==> config.mk <==
export PLATFORM = ihp-sg13g2
export DESIGN_NAME = mem_arbiter
export DESIGN_NICKNAME = d
export VERILOG_FILES = /design/src/rtl/mem_arbiter.sv
export SDC_FILE = /design/constraint.sdc
export NUM_CORES = 1
export LEC_CHECK = 0
export BUFFER_PORTS_ARGS = -buffer_cell sg13g2_buf_2
export CAP_MARGIN = 10
export CORE_ASPECT_RATIO = 0.8
export CORE_UTILIZATION = 25
export CTS_BUF_LIST = sg13g2_buf_4
export DETAILED_ROUTE_END_ITERATION = 16
export SLEW_MARGIN = 20
export SYNTH_ARGS = -nofsm -noshare
export SYNTH_HDL_FRONTEND = slang
export SYNTH_SLANG_ARGS = --single-unit
==> constraint.sdc <==
create_clock -name CLK -period 1.8 [get_ports CLK]
set_clock_uncertainty 0.1 [all_clocks]
set_input_delay 0 -clock CLK [delete_from_list [all_inputs] [get_ports CLK]]
set_output_delay 0 -clock CLK [all_outputs]
set_load 0.005 [all_outputs]
==> src/rtl/mem_arbiter.sv <==
// mem_arbiter
// Sequencer and round-robin arbiter in front of the SHA-256 memory manager.
// After reset it starts the ROM-to-RAM constant copy and waits for the
// memory manager to report completion (or times out). It then shares the
// single RAM port between three requesters with one transaction outstanding:
// 0 = message scheduler, 1 = compression round unit, 2 = host loader.
//
// Ports
//   CLK, RST_N        clock, synchronous active-low reset
//   RECOPY            pulse, re-run the ROM copy (honoured only in IDLE)
//   REQ/REQ_WE        per-requester request and write flag
//   REQ_ADDR          3 x 8-bit word addresses, requester i at [8i+7:8i]
//   REQ_WDATA         3 x 32-bit write words, requester i at [32i+31:32i]
//   GNT               one-hot pulse, request accepted
//   RVALID/RDATA      one-hot read-data pulse and the read word
//   INIT_DONE         copy phase finished (successfully or not)
//   INIT_ERR          sticky copy timeout flag
//   MM_*              memory manager interface (copy start/status, RE, WR,
//                     address, write data + bus drive enable, read data)
module mem_arbiter #(
    parameter int unsigned READ_LAT     = 1,
    parameter int unsigned COPY_TIMEOUT = 255
) (
    input  logic        CLK,
    input  logic        RST_N,
    input  logic        RECOPY,
    input  logic [2:0]  REQ,
    input  logic [2:0]  REQ_WE,
    input  logic [23:0] REQ_ADDR,
    input  logic [95:0] REQ_WDATA,
    output logic [2:0]  GNT,
    output logic [2:0]  RVALID,
    output logic [31:0] RDATA,
    output logic        INIT_DONE,
    output logic        INIT_ERR,
    output logic        MM_COPY_ROM,
    input  logic        MM_COPY_DONE,
    output logic        MM_RE,
    output logic        MM_WR,
    output logic [7:0]  MM_ADDR,
    output logic [31:0] MM_DATA_OUT,
    output logic        MM_DATA_OE,
    input  logic [31:0] MM_DATA_IN
);

    typedef enum logic [2:0] {
        ST_COPY_REQ     = 3'd0,
        ST_COPY_WAIT_LO = 3'd1,
        ST_COPY_WAIT_HI = 3'd2,
        ST_IDLE         = 3'd3,
        ST_ACCESS       = 3'd4,
        ST_RESP         = 3'd5
    } state_t;

    // The wait counter starts at 0 on entry, so the abort fires on the
    // COPY_TIMEOUT-th wait cycle when the counter holds COPY_TIMEOUT-1.
    localparam logic [7:0] TIMEOUT_LAST = 8'(COPY_TIMEOUT - 1);
    localparam logic [3:0] LAT_LAST     = 4'(READ_LAT - 1);

    state_t      state_r;
    logic [1:0]  rr_r;
    logic [1:0]  idx_r;
    logic        we_r;
    logic [7:0]  tmo_cnt_r;
    logic [3:0]  lat_cnt_r;

    logic [2:0]  pick_s;
    logic        grant_valid_s;
    logic [1:0]  grant_idx_s;
    logic        sel_we_s;
    logic [7:0]  sel_addr_s;
    logic [31:0] sel_wdata_s;

    function automatic logic [1:0] rr_next(input logic [1:0] idx);
        case (idx)
            2'd0:    rr_next = 2'd1;
            2'd1:    rr_next = 2'd2;
            default: rr_next = 2'd0;
        endcase
    endfunction

    function automatic logic [2:0] idx_onehot(input logic [1:0] idx);
        case (idx)
            2'd0:    idx_onehot = 3'b001;
            2'd1:    idx_onehot = 3'b010;
            2'd2:    idx_onehot = 3'b100;
            default: idx_onehot = 3'b000;
        endcase
    endfunction

    // Returns {valid, index}: first set request scanning upward from ptr, mod 3.
    function automatic logic [2:0] rr_pick(input logic [2:0] req, input logic [1:0] ptr);
        logic [1:0] cand;
        logic [2:0] pick;
        cand = ptr;
        pick = 3'b000;
        for (int k = 0; k < 3; k++) begin
            pick = (!pick[2] && req[cand]) ? {1'b1, cand} : pick;
            cand = rr_next(cand);
        end
        return pick;
    endfunction

    // Round-robin choice and selection of the winner's request fields.
    always_comb begin
        pick_s        = rr_pick(REQ, rr_r);
        grant_valid_s = pick_s[2];
        grant_idx_s   = pick_s[1:0];
        sel_we_s      = 1'b0;
        sel_addr_s    = 8'd0;
        sel_wdata_s   = 32'd0;
        case (grant_idx_s)
            2'd0: begin
                sel_we_s    = REQ_WE[0];
                sel_addr_s  = REQ_ADDR[7:0];
                sel_wdata_s = REQ_WDATA[31:0];
            end
            2'd1: begin
                sel_we_s    = REQ_WE[1];
                sel_addr_s  = REQ_ADDR[15:8];
                sel_wdata_s = REQ_WDATA[63:32];
            end
            2'd2: begin
                sel_we_s    = REQ_WE[2];
                sel_addr_s  = REQ_ADDR[23:16];
                sel_wdata_s = REQ_WDATA[95:64];
            end
            default: begin
                sel_we_s    = 1'b0;
                sel_addr_s  = 8'd0;
                sel_wdata_s = 32'd0;
            end
        endcase
    end

    // Sequencer FSM with registered outputs; GNT, RVALID and MM_COPY_ROM are single-cycle pulses.
    always_ff @(posedge CLK) begin
        if (!RST_N) begin
            state_r     <= ST_COPY_REQ;
            rr_r        <= 2'd0;
            idx_r       <= 2'd0;
            we_r        <= 1'b0;
            tmo_cnt_r   <= 8'd0;
            lat_cnt_r   <= 4'd0;
            GNT         <= 3'b000;
            RVALID      <= 3'b000;
            RDATA       <= 32'd0;
            INIT_DONE   <= 1'b0;
            INIT_ERR    <= 1'b0;
            MM_COPY_ROM <= 1'b0;
            MM_RE       <= 1'b0;
            MM_WR       <= 1'b0;
            MM_ADDR     <= 8'd0;
            MM_DATA_OUT <= 32'd0;
            MM_DATA_OE  <= 1'b0;
        end else begin
            GNT         <= 3'b000;
            RVALID      <= 3'b000;
            MM_COPY_ROM <= 1'b0;
            case (state_r)
                ST_COPY_REQ: begin
                    MM_COPY_ROM <= 1'b1;
                    INIT_DONE   <= 1'b0;
                    tmo_cnt_r   <= 8'd0;
                    state_r     <= ST_COPY_WAIT_LO;
                end
                ST_COPY_WAIT_LO: begin
                    tmo_cnt_r <= tmo_cnt_r + 8'd1;
                    if (!MM_COPY_DONE) begin
                        state_r <= ST_COPY_WAIT_HI;
                    end else if (tmo_cnt_r >= TIMEOUT_LAST) begin
                        INIT_ERR  <= 1'b1;
                        INIT_DONE <= 1'b1;
                        state_r   <= ST_IDLE;
                    end else begin
                        state_r <= ST_COPY_WAIT_LO;
                    end
                end
                ST_COPY_WAIT_HI: begin
                    tmo_cnt_r <= tmo_cnt_r + 8'd1;
                    if (MM_COPY_DONE) begin
                        INIT_DONE <= 1'b1;
                        state_r   <= ST_IDLE;
                    end else if (tmo_cnt_r >= TIMEOUT_LAST) begin
                        INIT_ERR  <= 1'b1;
                        INIT_DONE <= 1'b1;
                        state_r   <= ST_IDLE;
                    end else begin
                        state_r <= ST_COPY_WAIT_HI;
                    end
                end
                ST_IDLE: begin
                    if (RECOPY) begin
                        INIT_DONE <= 1'b0;
                        state_r   <= ST_COPY_REQ;
                    end else if (grant_valid_s) begin
                        // Access strobes rise together with GNT so a write
                        // frees the port after two cycles.
                        GNT       <= idx_onehot(grant_idx_s);
                        idx_r     <= grant_idx_s;
                        rr_r      <= rr_next(grant_idx_s);
                        we_r      <= sel_we_s;
                        lat_cnt_r <= 4'd0;
                        MM_ADDR   <= sel_addr_s;
                        if (sel_we_s) begin
                            MM_WR       <= 1'b1;
                            MM_DATA_OE  <= 1'b1;
                            MM_DATA_OUT <= sel_wdata_s;
                        end else begin
                            MM_RE <= 1'b1;
                        end
                        state_r <= ST_ACCESS;
                    end else begin
                        state_r <= ST_IDLE;
                    end
                end
                ST_ACCESS: begin
                    if (we_r) begin
                        MM_WR      <= 1'b0;
                        MM_DATA_OE <= 1'b0;
                        state_r    <= ST_IDLE;
                    end else if (lat_cnt_r == LAT_LAST) begin
                        RDATA   <= MM_DATA_IN;
                        MM_RE   <= 1'b0;
                        state_r <= ST_RESP;
                    end else begin
                        lat_cnt_r <= lat_cnt_r + 4'd1;
                    end
                end
                ST_RESP: begin
                    RVALID  <= idx_onehot(idx_r);
                    state_r <= ST_IDLE;
                end
                default: begin
                    MM_RE      <= 1'b0;
                    MM_WR      <= 1'b0;
                    MM_DATA_OE <= 1'b0;
                    state_r    <= ST_COPY_REQ;
                end
            endcase
        end
    end

endmodule

[Word level (Yosys, flattened, before mapping)]
Index checks and enable logic that the tools add are counted.
Operators by class
  eq/ne operators: 23
  order comparisons: 4
  multiplexer cells: 53
  bitwise operators: 6
  reduce and logical (&&, ||, !) cells: 26
  multiply operators: 0
  divide/modulo/power cells: 0
  shift operators: 0
  add/subtract/negate cells: 2
Operator list (count)
  $pmux 32 s3: 1
  $pmux 8 s3: 1
  $mux 1: 22
  $ne 2x2->1 const B: 11
  $mux 3: 7
  $pmux 3 s3: 2
  $pmux 3 s6: 1
  $mux 4: 4
  $pmux 8 s2: 1
  $pmux 2 s2: 3
  $reduce_and 3->1: 4
  $reduce_and 5->1: 2
  $lt 2x3->1 const B: 3
  $pmux 1 s3: 3
  $add 8x1->8 const B: 1
  $eq 2x1->1 const B: 4
  $ge 8x8->1 const B: 1
  $logic_not 2->1: 4
  $pmux 4 s2: 1
  $reduce_or 4->1: 2
  $bmux 1 s2: 3
  $eq 3x2->1 const B: 2
  $eq 3x3->1 const B: 2
  $not 1->1: 6
  17 further kinds: 23
Word-level totals
  input port bits: 162
  memories: 0
  memory bits (writable): 0
  word-level logic and storage cells: 130
  bits in read-only memories: 0
  register bits after elaboration: 103
  output and inout port bits: 84
  bits in latches: 0

[Depth between registers and ports, before layout]
Gate-level depths: netlist of the first run.
  depth in word-level cells: 15
  depth in mapped cells: 9
  depth with buffers taken out: 5

[Least setup slack after synthesis of the first run]
OpenSTA, ideal clock, no wires.
  kind: reg2reg
  from: reg rr_r[0]
  to: reg MM_DATA_OUT[10]
  data required time: 1.578 ns
  clock period less this slack: 1.357 ns
  cell stages (with the launch flop): 10
  slack: 0.443 ns
  buffers on the path: 4
  data arrival time: 1.135 ns
  cells stage by stage: dfrbpq_1 > buf_8 > nor2b_1 > a221oi_1 > buf_4 > a221oi_1 > nand2b_1 > buf_8 > buf_16 > mux2_1
On the way
  word-level cells in the longest chain between the ends: 12
  elaborated cells on any way between the ends: 25
  classes of those cells: eq/ne: 4; mux: 13; reduce/logical: 8
Ends and longest elaborated chain
  from (decl): RTL line 61  | logic [1:0] rr_r;
  from (signal assigned): RTL line 201  | rr_r <= rr_next(grant_idx_s);
  parallel branches: the longest is 8 deep, another holds $eq 2x1->1
  $mux 3 *: RTL line 98  | pick = (!pick[2] && req[cand]) ? {1'b1, cand} : pick;
  $eq 2x2->1, or another cell as far along: RTL line 112  | case (grant_idx_s)
  $pmux 1 s3: RTL line 112
  $reduce_and 4->1 (no source line)
  to (signal assigned): RTL line 208  | MM_DATA_OUT <= sel_wdata_s;
  to (decl): RTL line 41  | output logic [31:0] MM_DATA_OUT,
Every way passes the cells marked *. The select of a mux whose other input is x is not followed.
A chain may end at the register's enable or synchronous reset.

[Final worst setup path of the first run]
  from: reg rr_r[1]
  to: reg MM_DATA_OUT[2]
Same word-level chain as after synthesis.

==> qor.csv, run 1 <==
metric;value;unit
status;complete, but fails checks;
ys.warnings.count;1;
fin_nets;1305;
wl_metal4;1533;µm
drt-metal2-wl;16020;µm
power_density;296.0;mW/mm²
fillers;2446;
slew-limit-headroom;84.76;%
yosysSeqAreaShare;49.74;%
postCtsSetupBuffers;0;
crit_chain;a21o_1 > a221oi_1 > buf_2 > a22oi_1 > dlygate4sd3_1 > a21oi_1 > mux2_1;
core_area;0.03974;mm²
hold_viol;0;
nWellTaps;0;
maxSlewViolCount;0;
ios;246;
r2r_setup_slack;0.14;ns
root_buffer;buf_4;
fin_ws;0.1407;ns
netlist_instances;606;
ff_latch_area;0.004997;mm²
drv_fanout;1;
fmax;602.7;MHz
num_rows;47;
critical_path_arrival;1.75;ns
combPwrFrac;14.3;%
place_hpwl;23780;µm
drive_gt1_share;24.15;%
preCtsSetupSlack;0.1137;ns
synth.avg_cell_area;16.58;µm²
initial_utilization;25.29;%
clockPowerShare;19.4;%
drc_errors;0;
cp_slowest_cell;dlygate4sd3_1;
grt_usage;7.902;%
synth_area;0.01005;mm²
wire_per_inst;29.44;µm
grt_antenna_before_repair;0;
dieArea;0.05554;mm²
synth_cell_type_count;32;
antennaDiodeCount;0;
fin_crit;1.659;ns
dr.pass1.iters;4;
path_clk_slew;0.06;ns
grt_pass1_vias;6649;
min_path_type;in -> reg;
port_buffers;245;
violations;fanout limit;
num_vias;6335;
via_per_inst;5.504;
grt_overflow;0;
start_kind;flop;
crit_fanout;8;
drt_iter0_markers;388;
die_y;214.3;µm
dr_wl_metal3;16270;µm
maxCapViolCount;0;
die_w;259.1;µm
clock_sinks;102;
switching_power;0.0008428;W
final_core_util;39.72;%
setup_viol;0;
power.internal;0.003827;W
wl;33890;µm
cts.htree.levels;4;
switching_share;18.04;%
cts_tree;done;
ant_nets;0;
p_seq_share;66.4;%
leakagePower;1614;nW
fin_crit_sh;92.18;%
clkLatencyLatePin;0.32;ns
ys_ff_latch;102;
critPathRequiredTime;1.89;ns
worst_pin_slew;0.3821;ns
worst_path_largest_cell_delay;0.40;ns
ir_drop;4.914;mV
grt_pass1_wl;49180;µm
gp_congestion;0.5981;
critical_path_class;reg -> reg;
cts_buffers;17;
grt_max_degree;17;
cp-end-kind;flop;
cts_buffer_depth;2;
multi_input_area;0.004293;mm²
syn_to_final_growth;57.08;%
==> Yosys cell counts <==
cell      count  area [µm²]
and2_1       37       335.7
nor4_1        2       21.77
nor2b_2       1       12.70
xnor2_1       7       101.6
nand2_1      51       370.1
a221oi_1      7       101.6
buf_8         4       94.35
and4_1        1       14.52
dfrbpq_1    102        4997
mux2_1       32       580.6
or2_1         4       36.29
nor2_2        2       21.77
nor2_1       20       145.2
inv_1        13       70.76
o21ai_1      48       435.5
nand3_1      40       362.9
nand2b_1      8       72.58
nand4_1       4       43.55
nor2b_1       7       63.50
and3_1        4       50.80
buf_4         5       72.58
or4_1         2       29.03
a21oi_1      93       843.7
a21o_1        2       25.40
buf_1        37       268.5
nor3_1        9       81.65
buf_2        12       108.9
a22oi_1      42       455.6
nand3b_1      1       12.70
xor2_1        5       72.58
buf_16        3       136.1
tiehi         1       7.258
==> cells in the final DEF (no fill, tap or decap), drive strengths merged, types with 2 or more instances in the layout <==
| cell | instances |
|---|---|
| buf | 338 |
| dlygate4sd3 | 157 |
| dfrbpq | 102 |
| tiehi | 102 |
| a21oi | 93 |
| nand2 | 51 |
| o21ai | 48 |
| a22oi | 42 |
| nand3 | 40 |
| and2 | 37 |
| mux2 | 32 |
| inv | 23 |
| nor2 | 22 |
| nor3 | 9 |
| nand2b | 8 |
| nor2b | 8 |
| a221oi | 7 |
| xnor2 | 7 |
| xor2 | 5 |
| or2 | 4 |
| nand4 | 4 |
| and3 | 4 |
| a21o | 2 |
| or4 | 2 |
| nor4 | 2 |
==> flip-flops by register name, summed over array words and instances, names as in the netlist, 2 cells and up <==
signal and flops:
RVALID 3, rr_r 2, tmo_cnt_r 8, MM_ADDR 8, lat_cnt_r 4, state_r 3, GNT 3, RDATA 32
MM_DATA_OUT 32
==> logic make-up (layout without fill, tap and decap cells) <==
| family | Yosys count | count (layout) | synth area share, % |
|---|---|---|---|
| flops | 102 | 102 | 49.74 |
| buf+inv | 74 | 518 | 7.477 |
| other cells | 1 | 102 | 0.07224 |
| mux | 32 | 32 | 5.779 |
| compound gates | 192 | 192 | 18.53 |
| simple gates | 193 | 193 | 16.67 |
| xor+xnor | 12 | 12 | 1.734 |
==> power by group through the flow <==
stage	combinational (W)	sequential (W)	clock, W
CTS	0.000638	0.00310	0.000955
global placement	0.000414	0.00315	0
global route	0.000717	0.00309	0.00104
finish	0.000666	0.00310	0.000906
floorplan	0.000227	0.00314	0
detailed placement	0.000419	0.00315	0
==> per-stage QoR <==
step	setup TNS, ns	area [µm²]	instances	total power, W	hold WS [ns]
after floorplan	0	10780	707	0.003369	0.005757
after global placement	0	12900	967	0.003563	0.07077
after detailed placement	0	12900	967	0.003568	0.07381
after CTS	0	15770	1151	0.004690	0.01666
after global routing	-0.001665	15780	1151	0.004850	0.02623
final	0	15780	1151	0.004672	0.03728
==> worst max-delay path, delay by kind of cell, from the launching register on <==
family	cells	cell delay [ns]
AO/OA/AOI/OAI	4	0.48
buffers and inverters	2	0.58
flip-flops	1	0.24
multiplexers	1	0.12
==> repair_timing <==
item | 4_1_cts | 5_1_grt
setup endpoints to repair | 0 | 21
endpoints found under the hold margin | 79 | 0
resized for setup | 0 | 7
hold buffers | 157 | 0
==> final timing paths <==
check                       start                           to  cells past startpoint
max reg2reg  rr_r[1]$_SDFFE_PN0P_  MM_DATA_OUT[2]$_SDFFE_PN0P_                      7
max          rr_r[1]$_SDFFE_PN0P_  MM_DATA_OUT[2]$_SDFFE_PN0P_                      7
min                        REQ[1]      MM_DATA_OE$_SDFFE_PN0P_                      6
min reg2reg    MM_RE$_SDFFE_PN0P_           MM_RE$_SDFFE_PN0P_                      2
==> area by class of cell <==
| cell class | count | area share [%] |
|---|---|---|
| clock buffers | 17 | 1.563 |
| clock inverters | 10 | 0.3449 |
| inverters | 13 | 0.4483 |
| multi-input cells | 429 | 27.20 |
| flip-flops and latches | 102 | 31.66 |
| tie cells | 102 | 4.690 |
| repair buffers | 478 | 34.10 |
==> routing by layer <==
metal	share of wire [%]	global-route usage [%]	up-vias
Metal1	-	-	3188
Metal5	0.19	0	-
Metal2	47	18.18	2920
Metal4	4.5	0.5630	6
Metal3	48	13.35	221
No activity file was read; power rests on OpenSTA's default activity.
==> run 2: changes to the inputs <==
--- a/config.mk
+++ b/config.mk
@@ -11,7 +11,8 @@
 export CORE_UTILIZATION = 25
 export CTS_BUF_LIST = sg13g2_buf_4
 export DETAILED_ROUTE_END_ITERATION = 16
-export SLEW_MARGIN = 20
+export SETUP_SLACK_MARGIN = 0.2
+export SKIP_CTS_REPAIR_TIMING = 1
 export SYNTH_ARGS = -nofsm -noshare
 export SYNTH_HDL_FRONTEND = slang
 export SYNTH_SLANG_ARGS = --single-unit
==> run 2 against run 1 <==
Effect of this change: the run still ends with fanout limit unresolved; power is essentially flat; combinational power grew 0.9%; critical path depth is the same; clock power shrank 0.6%; fmax grew 9.2%; largest cell class unchanged; largest power group unchanged; highest routed layer unchanged.
==> qor.csv, run 2 (same netlist as run 1, synthesis figures left out) <==
metric;value;unit
drt_iter0_markers;385;
drc_errors;0;
cts.htree.levels;4;
clock_sinks;102;
grt_pass1_vias;5913;
wire_per_inst;29.40;µm
dieArea;0.05554;mm²
worst_pin_slew;0.3826;ns
leakagePower;1610;nW
ios;246;
dr.pass1.iters;4;
violations;fanout limit;
critPathRequiredTime;1.88;ns
finalSetupTns;0;ns
cts_tree;done;
maxSlewViolCount;0;
num_rows;47;
fin_ws;0.2811;ns
maxCapViolCount;0;
final_cell_mix;buf_2 (265), dlygate4sd3_1 (157), tiehi (102), dfrbpq_1 (100), a21oi_1 (93);
fin_crit_sh;84.38;%
path_clk_slew;0.06;ns
start_kind;flop;
cts_buffers;17;
ant_nets;0;
fin_crit;1.519;ns
grt_overflow;0;
root_buffer;buf_4;
cts_buffer_depth;2;
rsz0062_at_grt;false;
antennaDiodeCount;0;
nWellTaps;0;
wl;34020;µm
clkLatencyLatePin;0.31;ns
status;complete, but fails checks;
preCtsSetupSlack;0.1137;ns
core_area;0.03974;mm²
port_buffers;245;
num_vias;6354;
drive_gt1_share;25.41;%
reg_top3;MM_DATA_OUT (32), RDATA (32);
hold_viol;0;
min_path_type;in -> reg;
final_common_cell;buf_2;
initial_utilization;25.29;%
grt_pass1_wl;41210;µm
crit_fanout;8;
place_inst;967;
setup_viol;0;
die_w;259.1;µm
grt_antenna_before_repair;0;
fin_nets;1311;
ir_drop;4.968;mV
fmax;658.4;MHz
place_hpwl;23780;µm
drv_fanout;1;
die_y;214.3;µm
syn_to_final_growth;58.23;%
grt_max_degree;17;
critical_path_arrival;1.60;ns
cp-end-kind;flop;
grt_usage;6.611;%
critical_path_class;reg -> reg;
stdcell_count;1157;
slew-limit-headroom;84.74;%
gp_congestion;0.5981;
power_density;293.9;mW/mm²
via_per_inst;5.492;
## run 2: changes by cell type in the layout (fill, tap and decap cells not counted)
cell	before	now
nand2b_2	0	1
buf_2	256	265
dfrbpq_1	102	100
buf_1	63	56
buf_8	1	3
dfrbpq_2	0	2
nand2b_1	8	7
buf_4	18	20
## run 2: worst paths after layout
path | startpoint | to | slack (ns) | cells past startpoint
hold / removal | REQ_WE[1] | MM_DATA_OE$_SDFFE_PN0P_ | 0.04 | 7
setup / recovery | lat_cnt_r[0]$_SDFFE_PN0P_ | RDATA[21]$_SDFFE_PN0P_ | 0.28 | 7
hold reg to reg | MM_RE$_SDFFE_PN0P_ | MM_RE$_SDFFE_PN0P_ | 0.20 | 2
setup reg to reg | lat_cnt_r[0]$_SDFFE_PN0P_ | RDATA[21]$_SDFFE_PN0P_ | 0.28 | 7
## run 2: cell type report
cell class | count | area, µm²
Tie cell | 102 | 740.3
Timing Repair Buffer | 484 | 5489
Clock buffer | 17 | 246.8
Inverter | 13 | 70.76
Fill cell | 2428 | 23840
Clock inverter | 10 | 54.43
Multi-Input combinational cell | 429 | 4298
Sequential cell | 102 | 5000
## run 2: layer usage
metal | GRT usage, % | up-vias | wire (µm)
Metal5 | 0 | - | 68
Metal4 | 0.1173 | 4 | 1403
Metal1 | - | 3200 | -
Metal2 | 13.24 | 2939 | 16170
Metal3 | 13.02 | 211 | 16380
## run 2: where the power goes
part	total (W)	switching, W	internal (W)
clock network	0.000901	0.000536	0.000363
registers	0.00310	0.0000155	0.00309
logic	0.000672	0.000289	0.000382
total	0.00467	0.000841	0.00383
## run 2: through the flow
stage               hold slack (ns)  cell area [µm²]  total power (W)  util [%]
CTS                         -0.2756            13200         0.004472     33.23
global placement            0.07077            12900         0.003563     32.47
floorplan                  0.005757            10780         0.003369         -
detailed placement          0.07381            12900         0.003568     32.47
global route                0.01607            15900         0.004853     40.01
finish                      0.04049            15900         0.004674     40.01
## run 2: worst max-delay path, cell delays in order (launching register included)
cell and delay, ns:
dfrbpq_1 0.23, or4_1 0.26, nand2b_1 0.13, buf_1 0.16, buf_2 0.15, buf_2 0.14, o21ai_1 0.13, a21oi_1 0.10
==> run 3: changes to the inputs <==
--- a/config.mk
+++ b/config.mk
@@ -5,6 +5,7 @@
 export SDC_FILE = /design/constraint.sdc
 export NUM_CORES = 1
 export LEC_CHECK = 0
+export ABC_AREA = 1
 export BUFFER_PORTS_ARGS = -buffer_cell sg13g2_buf_2
 export CAP_MARGIN = 10
 export CORE_ASPECT_RATIO = 0.8
==> constraint.sdc (replaced) <==
create_clock -name CLK -period 1.25 [get_ports CLK]
set_clock_uncertainty 0.1 [all_clocks]
set_input_delay 0 -clock CLK [delete_from_list [all_inputs] [get_ports CLK]]
set_output_delay 0 -clock CLK [all_outputs]
set_load 0.005 [all_outputs]
==> run 3 against run 2 <==
Effect of this change: critical path type unchanged; the run ends with fanout limit, setup timing unresolved; synthesized cell count grew 30%; core utilization grew 3.2 points; sequential share of layout area shrank 4.0 points.
==> qor.csv, run 3 <==
metric;value;unit
violations;fanout limit, setup timing;
fin_nets;1559;
die_w;267.7;µm
die_y;221.1;µm
synth_cell_type_count;29;
synth_ff_type;dfrbpq_1;
worst_path_largest_cell_delay;0.22;ns
yosysTopAreaCellShare;46.15;%
fillers;2568;
grt_usage;6.333;%
ios;246;
crit_chain;buf_2 > nand2_1 > nand3_1 > nand3_1 > nand2_1 > nor2_2 > buf_4 > buf_2 > o21ai_1 > nor2_1 > nand3_1 > nor2b_2;
power_density;385.0;mW/mm²
worst_pin_slew;0.2622;ns
synth_area;0.01083;mm²
critical_path_arrival;1.71;ns
synth.avg_cell_area;13.79;µm²
preCtsSetupSlack;-0.4607;ns
drv_fanout;1;
synth_most_common_cell;inv_1;
final_common_cell;buf_2;
num_rows;48;
grt_overflow;0;
ys_top_cells_by_area;dfrbpq_1 (46%), inv_1 (6.6%), o21ai_1 (6.5%), nand2_2 (6.1%), nand2_1 (5.2%);
ant_nets;0;
cpMostUsedCell;nand3_1;
ff_latch_area;0.005010;mm²
critPathRequiredTime;1.34;ns
wl;36070;µm
num_vias;7036;
fmax;617.7;MHz
grt_max_degree;17;
maxCapViolCount;0;
cts_buffer_depth;2;
port_buffers;245;
clock_sinks;102;
final_core_util;43.22;%
yosysSeqAreaShare;46.15;%
place_inst;1207;
finalSetupTns;-15.34;ns
cp-end-kind;flop;
fin_ws;-0.3690;ns
clkLatencyLatePin;0.30;ns
critical_path_class;reg -> reg;
hold_viol;0;
drive_gt1_share;35.60;%
cts.htree.levels;4;
syn_to_final_growth;68.26;%
drt_iter0_markers;470;
grt_antenna_before_repair;0;
antennaDiodeCount;0;
fin_crit;1.619;ns
ir_drop;5.903;mV
rsz0062_at_grt;true;
min_path_type;in -> reg;
synth_area_leader_cell;dfrbpq_1;
stdcell_count;1410;
maxSlewViolCount;0;
placed_cell_area;0.01465;mm²
drc_errors;0;
setup_viol;63;
dieArea;0.05920;mm²
ys_ff_latch;102;
synth_common_cells;inv_1 (131), dfrbpq_1 (102), nand2_1 (78), o21ai_1 (78), nor2_1 (67);
wire_per_inst;25.58;µm
slew-limit-headroom;89.54;%
initial_utilization;25.69;%
nWellTaps;0;
place_hpwl;24920;µm
path_clk_slew;0.05;ns
fin_crit_sh;129.5;%
dr.pass1.iters;4;
via_per_inst;4.990;
crit_fanout;8;
grt_pass1_vias;6433;
multi_input_area;0.004919;mm²
leakagePower;1642;nW
root_buffer;buf_4;
ys.warnings.count;1;
post-route-cell-area;0.01822;mm²
core_area;0.04215;mm²
cts_tree;done;
gp_congestion;0.6128;
netlist_instances;785;
reg_top3;MM_DATA_OUT (32), RDATA (32);
cts_buffers;17;
grt_pass1_wl;42570;µm
final_cell_mix;buf_2 (274), dlygate4sd3_1 (144), inv_1 (136), tiehi (102), dfrbpq_1 (95);
status;complete, but fails checks;
start_kind;flop;
cp_slowest_cell;dfrbpq_2;
-- run 3: cell count changes after synthesis, moves of 32 or more --
cell and delta:
mux2_1 -32, a21oi_1 -42, a22oi_1 -42, nor2_1 +47, nor2b_1 +34, and2_1 -36
inv_1 +118, nand2_2 +61
-- run 3: per-stage QoR --
step | hold slack, ns | power [W]
floorplan | 0.01051 | 0.004969
global placement | 0.09208 | 0.005381
detailed placement | 0.09328 | 0.005390
CTS | -0.2346 | 0.006675
global route | 0.003581 | 0.007284
finish | 0.006212 | 0.007014
-- run 3: kinds of logic (layout without fill, tap and decap cells) --
family | count (synthesis) | after routing | share of synthesized area (%)
compound gates | 138 | 138 | 12.00
xor+xnor | 2 | 2 | 0.2681
buf+inv | 177 | 701 | 10.99
flops | 102 | 102 | 46.15
other cells | 1 | 102 | 0.06702
simple gates | 365 | 365 | 30.53
-- run 3: report_power, final --
group,total [W],internal [W],switching [W]
clock network,0.00129,0.000535,0.000754
logic,0.00125,0.000703,0.000543
registers,0.00448,0.00446,0.0000197
total,0.00701,0.00570,0.00132
-- run 3: worst max-delay path: cells and delay by family, from the launching register on --
| family | cells | cell delay (ns) |
|---|---|---|
| compound gates | 1 | 0.08 |
| buf+inv | 3 | 0.39 |
| simple gates | 8 | 0.71 |
| flops | 1 | 0.22 |
-- run 3: metal layers --
layer,GRT usage [%],vias to the layer above,routed length [µm]
Metal1,-,3675,-
Metal2,12.19,3134,17140
Metal3,12.94,227,17200
Metal4,0,0,1726
Metal5,0,-,0
-- run 3: final cells by class --
type                            instances  share of cell area [%]
Tie cell                              102                   4.063
Inverter                              133                   4.312
Multi-Input combinational cell        505                   27.00
Timing Repair Buffer                  536                   35.33
Clock buffer                           17                   1.354
Sequential cell                       102                   27.49
Clock inverter                         15                  0.4481
-- run 3: worst paths after layout --
path / startpoint / end / slack (ns) / cells past startpoint
worst max-delay path: rr_r[1]$_SDFFE_PN0P_ / MM_DATA_OUT[7]$_SDFFE_PN0P_ / -0.37 / 12
worst min-delay path: REQ_WDATA[68] / MM_DATA_OUT[4]$_SDFFE_PN0P_ / 0.006 / 6
worst max register to register: rr_r[1]$_SDFFE_PN0P_ / MM_DATA_OUT[7]$_SDFFE_PN0P_ / -0.37 / 12
worst min register to register: RDATA[23]$_SDFFE_PN0P_ / RDATA[23]$_SDFFE_PN0P_ / 0.20 / 2
